==> config.mk <==
export PLATFORM = ihp-sg13g2
export DESIGN_NAME = bus_unpack
export DESIGN_NICKNAME = d
export VERILOG_FILES = /design/src/rtl/bus_unpack_pkg.sv /design/src/rtl/bus_unpack_counter.sv /design/src/rtl/bus_unpack.sv
export SDC_FILE = /design/constraint.sdc
export NUM_CORES = 1
export LEC_CHECK = 0
export BUFFER_PORTS_ARGS = -buffer_cell sg13g2_buf_2
export CAP_MARGIN = 20
export CORE_MARGIN = 25
export CORE_UTILIZATION = 55
export DETAILED_ROUTE_END_ITERATION = 10
export PLACE_DENSITY = 0.71
export SLEW_MARGIN = 20
export SYNTH_ARGS = -nofsm -noshare
export SYNTH_HDL_FRONTEND = slang
export SYNTH_SLANG_ARGS = --single-unit
==> constraint.sdc <==
create_clock -name i_clk -period 7.5 [get_ports i_clk]
set_clock_uncertainty 0.15 [all_clocks]
set_input_delay 0.375 -clock i_clk [delete_from_list [all_inputs] [get_ports i_clk]]
set_output_delay 0.375 -clock i_clk [all_outputs]
set_load 0.02 [all_outputs]
==> src/rtl/bus_unpack_pkg.sv <==
// Shared constants for the word-bus reader: bus word width and the
// element-count-to-word-count helper width margin.
package bus_unpack_pkg;

   localparam int unsigned WordW      = 64;
   localparam int unsigned WordShift  = 6;
   // Extra product bits so numElems*W never overflows for W up to 64.
   localparam int unsigned MulMargin  = 7;

endpackage

==> src/rtl/bus_unpack_counter.sv <==
// Down-counter with immediate load: o_count shows the loaded value in the
// same cycle, o_count_q is the registered value only.
module bus_unpack_counter #(
   parameter int unsigned Width = 14
) (
   input  logic             i_clk,
   input  logic             i_rst,
   input  logic             i_load,
   input  logic [Width-1:0] i_load_val,
   input  logic             i_dec,
   input  logic             i_clr,
   output logic [Width-1:0] o_count,
   output logic [Width-1:0] o_count_q
);

   logic [Width-1:0] r_count;
   logic [Width-1:0] w_count;

   assign w_count   = i_load ? i_load_val : r_count;
   assign o_count   = w_count;
   assign o_count_q = r_count;

   always_ff @(posedge i_clk) begin
      if (i_rst || i_clr) begin
         r_count <= '0;
      end else begin
         r_count <= w_count - Width'(i_dec);
      end
   end

endmodule

==> src/rtl/bus_unpack.sv <==
// Reader end of the 64-bit word bus: unpacks continuously packed W-bit
// elements, LSB-first, from a stream of 64-bit words.
module bus_unpack
   import bus_unpack_pkg::*;
#(
   parameter int unsigned W         = 15,
   parameter int unsigned MAX_ELEMS = 10752
) (
   input  logic                               i_clk,
   input  logic                               i_rst,
   input  logic                               i_cmd_start,
   input  logic [$clog2(MAX_ELEMS+1)-1:0]     i_cmd_num_elems,
   output logic                               o_cmd_can_receive,
   input  logic [63:0]                        i_in,
   input  logic                               i_in_is_ready,
   output logic                               o_in_can_receive,
   output logic                               o_in_is_last,
   output logic [W-1:0]                       o_out,
   output logic                               o_out_is_ready,
   input  logic                               i_out_can_receive,
   output logic                               o_out_is_last
);

   localparam int unsigned CW = $clog2(MAX_ELEMS + 1);
   localparam int unsigned MW = CW + MulMargin;
   localparam int unsigned BW = WordW + W - 1;
   localparam int unsigned FW = $clog2(BW + 1);

   logic [BW-1:0] r_buf;
   logic [FW-1:0] r_fill;

   logic          w_start;
   logic [MW-1:0] w_prod;
   logic [CW-1:0] w_words_calc;
   logic [CW-1:0] w_elems;
   logic [CW-1:0] w_elems_q;
   logic [CW-1:0] w_words;
   logic [CW-1:0] w_words_q;
   logic          w_out_rdy;
   logic          w_in_xfer;
   logic          w_done;
   logic [FW-1:0] w_post_fill;
   logic [FW-1:0] w_fill_d;
   logic [BW-1:0] w_post_buf;
   logic [BW-1:0] w_ins;
   logic [BW-1:0] w_buf_d;

   assign o_cmd_can_receive = (w_elems_q == '0) && (w_words_q == '0);
   assign w_start           = i_cmd_start && o_cmd_can_receive && !i_rst;

   assign w_prod       = MW'(i_cmd_num_elems) * MW'(W);
   assign w_words_calc = CW'((w_prod + MW'(WordW - 1)) >> WordShift);

   bus_unpack_counter #(
      .Width (CW)
   ) u_elems (
      .i_clk      (i_clk),
      .i_rst      (i_rst),
      .i_load     (w_start),
      .i_load_val (i_cmd_num_elems),
      .i_dec      (w_out_rdy),
      .i_clr      (w_done),
      .o_count    (w_elems),
      .o_count_q  (w_elems_q)
   );

   bus_unpack_counter #(
      .Width (CW)
   ) u_words (
      .i_clk      (i_clk),
      .i_rst      (i_rst),
      .i_load     (w_start),
      .i_load_val (w_words_calc),
      .i_dec      (w_in_xfer),
      .i_clr      (w_done),
      .o_count    (w_words),
      .o_count_q  (w_words_q)
   );

   assign w_out_rdy = !i_rst && (w_elems != '0) && (r_fill >= FW'(W)) && i_out_can_receive;

   // A word may land in the same cycle an element leaves, so the insert
   // position is the fill level after this cycle's shift.
   assign w_post_fill      = r_fill - (w_out_rdy ? FW'(W) : '0);
   assign o_in_can_receive = !i_rst && (w_words != '0) && (w_post_fill < FW'(W));
   assign w_in_xfer        = i_in_is_ready && o_in_can_receive;

   assign w_post_buf = w_out_rdy ? (r_buf >> W) : r_buf;
   assign w_ins      = BW'(i_in) << w_post_fill;
   assign w_buf_d    = w_post_buf | (w_in_xfer ? w_ins : '0);
   assign w_fill_d   = w_post_fill + (w_in_xfer ? FW'(WordW) : '0);

   // Last element leaving (or nothing pending): drop pad bits and any words left.
   assign w_done = (w_elems == '0) || (w_out_rdy && (w_elems == CW'(1)));

   always_ff @(posedge i_clk) begin
      if (i_rst || w_done) begin
         r_buf  <= '0;
         r_fill <= '0;
      end else begin
         r_buf  <= w_buf_d;
         r_fill <= w_fill_d;
      end
   end

   assign o_out          = r_buf[W-1:0];
   assign o_out_is_ready = w_out_rdy;
   assign o_in_is_last   = o_in_can_receive && (w_words == CW'(1));
   assign o_out_is_last  = w_out_rdy && (w_elems == CW'(1));

endmodule
== Word-level counts from Yosys, hierarchy flattened ==
Cells that the tools add are included.

* Register bits: 113
* Input port bits: 83
* Output and inout bits: 20

* $add $sub $neg: 5
* Multipliers: 1
* Order comparisons: 2
* Eq/ne operators: 2
* Shift operators: 1
* Mux-type cells: 6
* Bitwise logic cells: 1
* Reductions and logical operators: 19

{| class="wikitable"
|+ Operator list
! cell !! count
|-
| two-way mux 78 bit || 2
|-
| OR 78 bit || 1
|-
| << shifter 64 x 7 -> 78 bit || 1
|-
| zero test 14 bit || 3
|-
| equality test 14 x 1 -> 1 bit, second input constant || 2
|-
| two-way mux 14 bit || 2
|-
| nonzero test 14 bit || 2
|-
| subtractor 14 x 1 -> 14 bit || 2
|-
| adder 18 x 6 -> 19 bit, second input constant || 1
|-
| multiplier 14 x 4 -> 18 bit, second input constant || 1
|-
| logical AND 1 bit || 11
|-
| adder 7 bit || 1
|-
| greater-or-equal comparator 7 x 4 -> 1 bit, second input constant || 1
|-
| less-than comparator 7 x 4 -> 1 bit, second input constant || 1
|-
| two-way mux 7 bit || 1
|-
| subtractor 7 x 4 -> 7 bit || 1
|-
| two-way mux 4 bit || 1
|-
| logical OR 1 bit || 2
|-
| zero test 1 bit || 1
|}

== Depth between registers and ports, before layout ==
Gate-level depths: netlist of run 1.

* Depth after elaboration: 16
* Depth in mapped cells: 22
* Gate-level depth less buffers: 14

== Hierarchy ==
A second synthesis of run 1 with hierarchy kept.

* Cells, all modules: 1539
* Area, all modules: 21131.6 µm²

{| class="wikitable"
|+ Modules (own cells, without submodules)
! module !! instances !! cells an instance !! area each (µm²) !! sequential area each (µm²)
|-
| bus_unpack || 1 || 1347 || 17829.5 || 4164.0
|-
| bus_unpack_counter || 2 || 96 || 1651.1 || 685.8
|}

== Worst setup path before layout of run 1 ==
OpenSTA, ideal clock, no wires.

* Kind: input to output
* Start point: input port i_cmd_num_elems[6]
* End point: output port o_in_is_last
* Data arrival time: 2.328 ns
* Required time: 6.975 ns
* Slack: 4.647 ns
* Stages on the path: 16
* Cells stage by stage: buf_4 -> buf_8 -> buf_8 -> nor2b_1 -> mux2_1 -> a22oi_1 -> a21oi_1 -> or2_1 -> buf_1 -> xnor2_1 -> nor4_1 -> a221oi_1 -> nor4_2 -> and4_1 -> buf_2 -> and4_1

* Word-level cells in the longest chain between the ends: 10
* Elaborated cells between the ends (all ways): 16

{| class="wikitable"
|+ RTL lines
! element !! line !! text
|-
| start, declared || bus_unpack.sv:12 || <nowiki>input logic [$clog2(MAX_ELEMS+1)-1:0] i_cmd_num_elems,</nowiki>
|-
| parallel branches: the longest is 9 deep, another holds adder 18 x 6 -> 19 bit || -- ||
|-
| logical AND 1 bit * || bus_unpack.sv:108 || <nowiki>assign o_in_is_last = o_in_can_receive && (w_words == CW'(1));</nowiki>
|-
| end, declared || bus_unpack.sv:17 || <nowiki>output logic o_in_is_last,</nowiki>
|}

Every way passes the cells marked *.

== Final worst setup path of run 1 ==
* Start point: input port i_cmd_num_elems[7]
* End point: register r_buf[46]

* Word-level cells in the longest chain between the ends: 12
* Elaborated cells between the ends (all ways): 24

{| class="wikitable"
|+ RTL lines
! element !! line !! text
|-
| parallel branches: the longest is 12 deep, another holds adder 18 x 6 -> 19 bit || -- ||
|-
| end signal, assigned || bus_unpack.sv:101 || <nowiki>r_buf <= w_buf_d;</nowiki>
|-
| end, declared || bus_unpack.sv:29 || <nowiki>logic [BW-1:0] r_buf;</nowiki>
|}

Parallel ways; which one is timed is not known.
A chain may end at the register's enable or synchronous reset.

==> results of run 1 <==
==> state kept, by name (all words and copies together) (netlist names) <==
register           cells
r_buf                 78
r_fill                 7
u_elems.o_count_q     14
u_words.o_count_q     14
==> through the flow <==
stage               hold WS, ns  cell area, sq um    util  std cells  worst slack [ns]
floorplan                0.1103             29340       -       2508             4.647
global placement         0.1198             29310  0.5789       2564             2.871
detailed placement       0.1251             29310  0.5789       2564             2.737
CTS                     0.09325             30900  0.6102       2628             3.106
global route            0.09483             30900  0.6102       2628             2.592
finish                  0.09160             30900  0.6102       2628             2.940
==> cell families (layout without fill, tap and decap cells) <==
kind of cell | count (synthesis) | after routing | share of synthesized area
xor+xnor | 26 | 26 | 0.01323
mux | 157 | 157 | 0.1069
simple gates | 929 | 929 | 0.2904
flops | 113 | 113 | 0.1941
buf+inv | 423 | 543 | 0.1244
other cells | 1 | 113 | 0.0002544
compound gates | 747 | 747 | 0.2707
==> final cells by class <==
class	instances	share of cell area
clock buffers	49	0.04868
clock inverters	15	0.002643
flip-flops and latches	113	0.1792
tie cells	113	0.02654
multi-input cells	1859	0.6290
repair buffers	396	0.09901
inverters	83	0.01492
==> power groups by stage <==
stage | Sequential, W | Clock (W) | Combinational [W]
floorplan | 0.00108 | 0 | 0.00161
global placement | 0.00111 | 0 | 0.00203
detailed placement | 0.00112 | 0 | 0.00207
CTS | 0.00111 | 0.000903 | 0.00209
global route | 0.00112 | 0.000937 | 0.00232
finish | 0.00111 | 0.000898 | 0.00214
==> routing by layer <==
metal	vias up	global-route usage	wire length, microns
Metal3	1325	0.1872	32650
Metal1	8928	-	-
Metal2	8883	0.3413	37410
Metal5	-	0	114
Metal4	26	0.01364	8946
==> worst max-delay path by stage <==
stage                        from                    to  slack, ns  cells past startpoint
3_3_place_gp   i_cmd_num_elems[7]  r_buf[30]$_SDFF_PP0_       2.87                     22
3_5_place_dp   i_cmd_num_elems[7]  r_buf[75]$_SDFF_PP0_       2.74                     22
6_report       i_cmd_num_elems[7]  r_buf[46]$_SDFF_PP0_       2.94                     22
5_1_grt        i_cmd_num_elems[7]  r_buf[75]$_SDFF_PP0_       2.59                     22
4_1_cts        i_cmd_num_elems[7]  r_buf[75]$_SDFF_PP0_       3.11                     22
2_1_floorplan  i_cmd_num_elems[6]          o_in_is_last       4.65                     16
==> worst max-delay path: stages <==
cell      delay, ns
buf_2          0.08
buf_1          0.16
buf_1          0.17
buf_1          0.16
buf_1          0.19
buf_1          0.19
nand3b_1       0.11
and3_1         0.10
a221oi_1       0.11
a21oi_1        0.12
nor2b_1        0.23
xnor2_1        0.18
nor4_1         0.21
a221oi_1       0.13
nor4_2         0.26
nand4_1        0.40
o21ai_1        0.53
buf_1          0.25
buf_1          0.17
buf_1          0.21
buf_1          0.21
o21ai_1        0.10
==> placed cells by master (no fill, tap or decap), types with 59 or more instances in the layout <==
master    synthesis  layout
nand2_1         204     204
a21oi_1         229     229
inv_1            78      93
buf_2            76     102
nand3_1          62      62
nor3_1           59      59
mux2_1          147     147
buf_1           218     294
nor2_1          186     186
tiehi             1     113
and2_1           90      90
a221oi_1        119     119
o21ai_1         284     284
dfrbpq_1        113     113
a22oi_1          65      65
nor4_1           59      59
nand2b_1         67      67
==> results.py, run 1 <==
metrics = {
    "grt": {
        "grt_use_total": 0.1311,
        "grt_antenna_before_repair": 0,
        "overflow": 0,
        "grt_pass1_vias": 17770,
        "grt_max_degree": 17,
        "grt_first_pass_wirelength_microns": 121600,
    },
    "power_and_ir_drop": {
        "power_density_nw_per_um2": 134.2,
        "combinationalPowerShare": 0.516,
        "swShare": 0.4402,
        "leakage_nw": 1369,
        "ir_worst_vdd_uv": 4793,
        "pwr-share-seq": 0.267,
        "internal-power_w": 0.002320,
        "clockPowerShare": 0.217,
        "p_total_w": 0.004147,
        "p_switching_w": 0.001826,
    },
    "sta": {
        "drv_slew": 0,
        "drv_fanout": 1,
        "fin_crit_ns": 4.560,
        "final-hold-violation-count": 0,
        "post-route-period-util": 0.6079,
        "fmax_mhz": 219.3,
        "fin_tns_setup_ns": 0,
        "slew_headroom": 0.7130,
        "rsz0062_at_grt": "false",
        "setup_violations": 0,
        "tightestPinTransition_ns": 0.7196,
    },
    "clocking": {
        "cts-root-buf": "buf_8",
        "clkTransAtPathRegs_ns": 0.02,
        "cts_resized": 0,
        "cts_max_path_buffers": 3,
        "insertion_delay_ns": 0.38,
        "clkSinkCount": 113,
        "cts_hold_buf": 0,
        "cts_tree": "done",
        "htreeDepth": 5,
        "postCtsSetupBuffers": 0,
        "cts_buffers": 49,
    },
    "route": {
        "dr_total_vias": 19160,
        "antenna_left": 0,
        "routedWlPerCell_microns": 30.11,
        "drtIter0Drc": 1976,
        "routed_wl_microns": 79120,
        "drc": 0,
        "drtPass1Iterations": 5,
        "vias_per_cell": 7.291,
    },
    "placed_design": {
        "place.gp.congestion": 0.5902,
        "dp.final_hpwl_microns": 64610,
        "io_buffers": 102,
    },
    "final_layout": {
        "fillers": 2871,
        "area_growth_pct": 8.307,
        "diodes": 0,
        "ff_latch_area_sq_um": 5536,
        "multi_input_area_sq_um": 19430,
        "drive_above_1_share": 0.06431,
        "final_nets": 2698,
    },
    "critical_path": {
        "cp.required_ns": 7.60,
        "end_kind": "register",
        "crit_arrival_ns": 4.66,
        "worst_r2r_startpoint": "u_words.o_count_q[11]$_SDFF_PP0_",
        "cp_max_fo": 8,
        "reg2reg_depth": 19,
        "crit_type": "in2reg",
        "cp-start-kind": "input port",
        "r2r_end": "r_buf[39]$_SDFF_PP0_",
        "ff2ff_setup_slack_ns": 3.23,
    },
    "run": {
        "cap_violations": 0,
    },
    "status": {
        "violations": "fanout limit",
        "status": "complete, but fails checks",
    },
    "worst_hold_path": {
        "min_to": "u_elems.o_count_q[0]$_SDFF_PP0_",
        "hold-path-cell-count": 2,
        "hp-class": "in2reg",
        "min_from": "i_rst",
    },
    "die": {
        "core_sq_um": 50630,
        "rows": 59,
        "floorplan.die.height_microns": 277.7,
        "taps": 0,
        "design.die.area_sq_um": 77140,
        "io_pins": 103,
        "initial_core_util": 0.5634,
        "die_w_microns": 277.7,
    },
    "synthesis": {
        "ys.flop_type": "dfrbpq_1",
        "syn_area_per_cell_sq_um": 11.91,
        "synth_most_common_cell": "o21ai_1",
        "synth_area_leaders": "dfrbpq_1 19%, mux2_1 9.4%, o21ai_1 9.0%, a21oi_1 7.3%, a221oi_1 6.1%",
        "ys_ff_latch": 113,
        "yosys_warnings": 1,
        "syn-cell-area_sq_um": 28530,
        "syn_inst": 2396,
        "synth_top_area_frac": 0.1941,
        "yosysTopAreaCell": "dfrbpq_1",
        "synth_common_cells": "284 x o21ai_1, 229 x a21oi_1, 218 x buf_1, 204 x nand2_1, 186 x nor2_1",
        "yosysSeqAreaShare": 0.1941,
        "yosysUniqueCellTypes": 38,
    },
}
Power figures use the tool's default switching activity.
==> run 2: changes to the inputs <==
==> constraint.sdc (replaced) <==
create_clock -name i_clk -period 4.2 [get_ports i_clk]
set_clock_uncertainty 0.15 [all_clocks]
set_input_delay 0.21 -clock i_clk [delete_from_list [all_inputs] [get_ports i_clk]]
set_output_delay 0.21 -clock i_clk [all_outputs]
set_load 0.02 [all_outputs]
==> run 2 against run 1 <==
The run still ends with fanout limit unresolved. Via count rose by 1.5%. Sequential share of layout area decreased by 0.093 points. Cell count is 0.65% higher. Flip-flop and latch count stayed put. Cell area is 0.52% higher. Critical path depth down 4. Global-route usage grew 0.21 points. Hold slack worse by 0.030 ns. Utilization up 0.32 points. Critical endpoint is now r_buf[5]$_SDFF_PP0_. Largest cell class unchanged.
==> results.py, run 2 (synthesis gave the netlist of run 1 again) <==
metrics = {
    "status": {
        "status": "complete, but fails checks",
        "violations": "fanout limit",
    },
    "placed_design": {
        "dp_cells": 2578,
        "io_buffers": 102,
        "place.gp.congestion": 0.5633,
        "postPlaceCellArea_sq_um": 29420,
        "dp.final_hpwl_microns": 65570,
    },
    "sta": {
        "slew_headroom": 0.7637,
        "fmax_mhz": 257.1,
        "drv_slew": 0,
        "fin_tns_setup_ns": 0,
        "rsz0062_at_grt": "false",
        "post-route-period-util": 0.9262,
        "fin_crit_ns": 3.890,
        "final-hold-violation-count": 0,
        "worst_hold_slack_ns": 0.06197,
        "tightestPinTransition_ns": 0.5925,
        "setup_violations": 0,
        "drv_fanout": 1,
    },
    "power_and_ir_drop": {
        "clockPowerShare": 0.216,
        "pwr-share-seq": 0.268,
        "internal-power_w": 0.004172,
        "ir_worst_vdd_uv": 4433,
        "swShare": 0.4373,
        "leakage_nw": 1350,
        "p_switching_w": 0.003243,
        "p_total_w": 0.007417,
        "power_density_nw_per_um2": 238.8,
        "combinationalPowerShare": 0.516,
    },
    "route": {
        "drtPass1Iterations": 7,
        "routedWlPerCell_microns": 30.34,
        "vias_per_cell": 7.356,
        "drc": 0,
        "dr_total_vias": 19460,
        "drtIter0Drc": 2120,
        "routed_wl_microns": 80240,
        "antenna_left": 0,
    },
    "critical_path": {
        "path_cells": "dlygate4sd3_1, buf_2, buf_1, buf_1, nor2b_2, a21oi_1, o21ai_1, a221oi_1, xnor2_1, inv_2, a221oi_1, a221oi_1, o21ai_1, nand4_1, o21ai_1, buf_2, nor2b_1, a21o_1",
        "crit_arrival_ns": 3.98,
        "cp-start-kind": "input port",
        "crit_type": "in2reg",
        "max_stage_delay_ns": 0.54,
        "path_buf_inv": 6,
        "cp_slowest_cell": "o21ai_1",
        "crit_family": "compound AO/OA/AOI/OAI gates",
        "cp.required_ns": 4.29,
        "cp_max_fo": 8,
        "end_kind": "register",
    },
    "clocking": {
        "insertion_delay_ns": 0.37,
        "cts_max_path_buffers": 3,
        "postCtsSetupBuffers": 0,
        "clkSinkCount": 113,
        "cts_hold_buf": 3,
        "clkTransAtPathRegs_ns": 0.02,
        "cts_resized": 0,
        "cts-root-buf": "buf_8",
        "htreeDepth": 5,
        "cts_buffers": 49,
        "cts_tree": "done",
    },
    "grt": {
        "overflow": 0,
        "grt_antenna_before_repair": 0,
        "grt_use_metal4": 0.008183,
        "grt_use_metal2": 0.3521,
        "busiest_layer": "Metal2",
        "grt_first_pass_wirelength_microns": 122600,
        "grt_pass1_vias": 17430,
        "grt_use_total": 0.1332,
        "use_metal3": 0.1903,
        "grt_max_degree": 17,
    },
    "die": {
        "rows": 59,
        "die_w_microns": 277.7,
        "io_pins": 103,
        "floorplan.die.height_microns": 277.7,
        "design.die.area_sq_um": 77140,
        "core_sq_um": 50630,
        "taps": 0,
        "initial_core_util": 0.5634,
    },
    "final_layout": {
        "design_area_sq_um": 31060,
        "final_nets": 2715,
        "final_cells": 2645,
        "diodes": 0,
        "largest_reg_flops": 78,
        "mostFrequentLayoutCells": "302 x buf_1, 284 x o21ai_1, 229 x a21oi_1",
        "layout.cells.most_common": "buf_1",
        "drive_above_1_share": 0.06616,
        "top_register": "r_buf",
        "area_growth_pct": 8.873,
    },
    "worst_hold_path": {
        "hp-class": "in2reg",
    },
    "run": {
        "cap_violations": 0,
    },
}
run 2: final timing paths:
path                                         start                              end  slack (ns)  depth (start not counted)
setup / recovery                i_cmd_num_elems[4]              r_buf[5]$_SDFF_PP0_        0.31                         18
hold / removal                  i_cmd_num_elems[7]  u_elems.o_count_q[7]$_SDFF_PP0_        0.06                          4
setup reg to reg  u_words.o_count_q[12]$_SDFF_PP0_             r_buf[44]$_SDFF_PP0_        0.57                         16
hold reg to reg               r_buf[71]$_SDFF_PP0_             r_buf[71]$_SDFF_PP0_        0.13                          2
run 2: area by class of cell:
type | count | area, sq um
clock inverters | 15 | 81.65
clock buffers | 49 | 1504
fillers | 2943 | 19580
tie cells | 113 | 820.1
inverters | 83 | 460.9
multi-input cells | 1859 | 19430
flip-flops and latches | 113 | 5536
repair buffers | 413 | 3221
run 2: metrics by stage:
stage / setup slack, ns / util
final: 0.3101 / 0.6134
after global routing: 0.04673 / 0.6134
after CTS: 0.3876 / 0.6134
after detailed placement: 0.3616 / 0.5811
after global placement: 0.4753 / 0.5811
after floorplan: 1.517 / -
run 2: power by group through the flow:
stage	logic [W]	registers, W	clock network [W]
2_1_floorplan	0.00288	0.00194	0
3_3_place_gp	0.00368	0.00199	0
3_5_place_dp	0.00371	0.00200	0
4_1_cts	0.00374	0.00199	0.00160
5_1_grt	0.00418	0.00201	0.00167
6_report	0.00383	0.00199	0.00160
run 2: layer usage:
metal	routed length (microns)	vias up
Metal1	-	8982
Metal2	38450	9070
Metal4	8644	44
Metal5	332	-
Metal3	32810	1360
run 2: worst min-delay path, stage by stage:
cell	delay, ns
buf_2	0.10
a21o_1	0.12
o21ai_1	0.04
a21oi_1	0.05
==> run 3: changes to the inputs <==
--- a/config.mk
+++ b/config.mk
@@ -8,10 +8,11 @@
 export BUFFER_PORTS_ARGS = -buffer_cell sg13g2_buf_2
 export CAP_MARGIN = 20
 export CORE_MARGIN = 25
-export CORE_UTILIZATION = 55
+export CORE_UTILIZATION = 60
 export DETAILED_ROUTE_END_ITERATION = 10
-export PLACE_DENSITY = 0.71
+export PLACE_DENSITY = 0.78
 export SLEW_MARGIN = 20
 export SYNTH_ARGS = -nofsm -noshare
 export SYNTH_HDL_FRONTEND = slang
+export SYNTH_HIERARCHICAL = 1
 export SYNTH_SLANG_ARGS = --single-unit
==> run 3 against run 2 <==
The flow still finishes with violations (fanout limit). Clock power hardly changed. Synthesized area is 26% lower. Via count is 35% lower. Non-clock buffer count is 99 lower. Cell area is 20% lower. Cell count is 29% lower. Worst setup slack worse by 0.10 ns. Combinational power is 23% lower. Register-to-register slack worse by 0.36 ns. Die area is 27% lower. Wire length is 32% lower. Utilization is 10 points higher. Largest cell class unchanged.
==> results.py, run 3 <==
metrics = {
    "status": {
        "status": "complete, but fails checks",
        "violations": "fanout limit",
    },
    "route": {
        "vias_per_cell": 6.788,
        "routedLengthmetal2_microns": 25750,
        "routed_wl_microns": 54550,
        "drc": 0,
        "routed.top_layer": "Metal5",
        "dr_total_vias": 12690,
        "wl_metal3_microns": 24760,
        "drtIter0Drc": 1068,
        "routedWlPerCell_microns": 29.19,
        "drtPass1Iterations": 7,
        "dr_wl_metal4_microns": 3978,
        "antenna_left": 0,
    },
    "die": {
        "core_sq_um": 34670,
        "taps": 0,
        "io_pins": 103,
        "rows": 49,
        "floorplan.die.height_microns": 237.7,
        "die_w_microns": 237.7,
        "design.die.area_sq_um": 56490,
        "initial_core_util": 0.6095,
    },
    "sta": {
        "final-hold-violation-count": 0,
        "rsz0062_at_grt": "false",
        "drv_fanout": 1,
        "worst_hold_slack_ns": 0.08590,
        "slew_headroom": 0.8519,
        "post-route-period-util": 0.9500,
        "fin_crit_ns": 3.990,
        "tightestPinTransition_ns": 0.3714,
        "setup_violations": 0,
        "drv_slew": 0,
        "setup_ws_ns": 0.2099,
        "fmax_mhz": 250.6,
        "fin_tns_setup_ns": 0,
    },
    "critical_path": {
        "end_kind": "register",
        "ff2ff_setup_slack_ns": 0.21,
        "crit_arrival_ns": 4.09,
        "crit_type": "reg2reg",
        "cp.required_ns": 4.30,
        "cp-start-kind": "register",
        "cp_max_fo": 8,
    },
    "clocking": {
        "insertion_delay_ns": 0.37,
        "cts_buffers": 49,
        "cts-root-buf": "buf_8",
        "clkSinkCount": 113,
        "clkTransAtPathRegs_ns": 0.02,
        "cts_max_path_buffers": 3,
        "htreeDepth": 5,
        "cts_tree": "done",
    },
    "synthesis": {
        "synth_area_leaders": "dfrbpq_1 26%, mux2_1 17%, o21ai_1 5.5%, nor2_1 5.4%, nor3_1 4.2%",
        "syn_area_per_cell_sq_um": 13.73,
        "synth_mux_area_frac": 0.2080,
        "syn-cell-area_sq_um": 21130,
        "synth_xor_area_frac": 0.03366,
        "synthSimpleGateAreaFrac": 0.2378,
        "syn_inst": 1539,
        "yosysUniqueCellTypes": 40,
        "synth_comb_area_leader": "simple AND/OR/NAND/NOR gates",
        "synth_top_area_frac": 0.2620,
        "yosysTopAreaCell": "dfrbpq_1",
        "synth_compound_area_frac": 0.1749,
        "synth_most_common_cell": "mux2_1",
        "yosys_warnings": 5,
        "ys_ff_latch": 113,
        "yosysSeqAreaShare": 0.2620,
        "synth_common_cells": "198 x mux2_1, 157 x nor2_1, 128 x o21ai_1, 120 x buf_1, 113 x dfrbpq_1",
        "ys.flop_type": "dfrbpq_1",
    },
    "final_layout": {
        "mostFrequentLayoutCells": "198 x mux2_1, 184 x buf_1, 157 x nor2_1",
        "largest_reg_flops": 78,
        "final_nets": 1939,
        "area_growth_pct": 16.99,
        "multi_input_area_sq_um": 13840,
        "layout.cells.most_common": "mux2_1",
        "ff_latch_area_sq_um": 5536,
        "drive_above_1_share": 0.1070,
        "fillers": 1710,
        "top_register": "r_buf",
        "diodes": 0,
        "design_area_sq_um": 24720,
    },
    "worst_hold_path": {
        "hp-class": "in2reg",
    },
    "power_and_ir_drop": {
        "ir_worst_vdd_uv": 6671,
        "p_total_w": 0.006708,
        "power_density_nw_per_um2": 271.3,
        "leakage_nw": 765.4,
    },
    "grt": {
        "overflow": 0,
        "grt_first_pass_wirelength_microns": 84070,
        "grt_pass1_vias": 12140,
        "grt_max_degree": 17,
        "grt_antenna_before_repair": 0,
        "grt_use_total": 0.1243,
    },
    "placed_design": {
        "io_buffers": 102,
        "place.gp.congestion": 0.5652,
        "dp.final_hpwl_microns": 44000,
        "postPlaceCellArea_sq_um": 23070,
        "dp_slack_ns": 0.009289,
    },
    "run": {
        "cap_violations": 0,
    },
}
[run 3: cell count changes in the layout (fill, tap and decap cells not counted), moves of 29 or more]
cell / change
a21oi_1: -139
a221oi_1: -71
and2_1: -41
buf_1: -118
mux2_1: +51
nand2_1: -103
nand2b_1: -36
nor2_1: -29
nor3_1: +38
nor4_1: -42
o21ai_1: -156
[run 3: worst paths after layout]
kind	cells past startpoint	startpoint	endpoint
worst max-delay path	21	u_words/o_count_q[7]$_SDFF_PP0_	r_buf[33]$_SDFF_PP0_
worst min register to register	2	r_buf[68]$_SDFF_PP0_	r_buf[68]$_SDFF_PP0_
worst min-delay path	3	i_rst	r_buf[49]$_SDFF_PP0_
worst max register to register	21	u_words/o_count_q[7]$_SDFF_PP0_	r_buf[33]$_SDFF_PP0_
[run 3: worst max-delay path, cell delays in order (launching register included)]
cell	delay [ns]
dfrbpq_1	0.19
nor4_1	0.26
nand3_1	0.25
nor4_2	0.17
buf_2	0.14
buf_1	0.13
mux2_1	0.24
nor3_1	0.20
and4_1	0.21
a21o_1	0.15
buf_2	0.17
nor2_2	0.13
xnor2_1	0.13
buf_8	0.13
buf_1	0.14
mux2_1	0.23
mux4_1	0.23
nand2_1	0.05
o21ai_1	0.10
mux2_1	0.21
a221oi_1	0.19
nor2_1	0.06
[run 3: logic make-up (layout without fill, tap and decap cells)]
family          count (synthesis)  in the layout
buf+inv                       217            436
other cells                     4            115
mux                           220            220
xor+xnor                       49             49
simple gates                  580            580
flops                         113            113
compound gates                356            356
[run 3: power by group]
group          internal, W  switching, W
combinational      0.00114       0.00180
sequential         0.00200      0.000171
clock              0.00114      0.000459
[run 3: timing repair]
action                                  CTS  global route
hold buffers                              0             0
endpoints found under the setup margin    2            23
setup buffers                             4             2
pin swaps                                 2             2
resized for setup                         0             4
[run 3: area by class of cell]
| cell class | instances | share of cell area |
|---|---|---|
| flip-flops and latches | 113 | 0.2239 |
| repair buffers | 314 | 0.1052 |
| tie cells | 115 | 0.03376 |
| inverters | 58 | 0.01321 |
| multi-input cells | 1205 | 0.5598 |
| clock buffers | 49 | 0.06084 |
| clock inverters | 15 | 0.003302 |
[run 3: per-stage QoR]
step,util,instances
after global placement,0.6654,1799
after global routing,0.7131,1869
after detailed placement,0.6654,1799
final,0.7131,1869
after floorplan,-,1650
after CTS,0.7125,1867
[run 3: per-layer routing]
metal   vias up  track usage
Metal5        -            0
Metal1     6117            -
Metal2     5860       0.3038
Metal3      701       0.2001
Metal4        9     0.004385
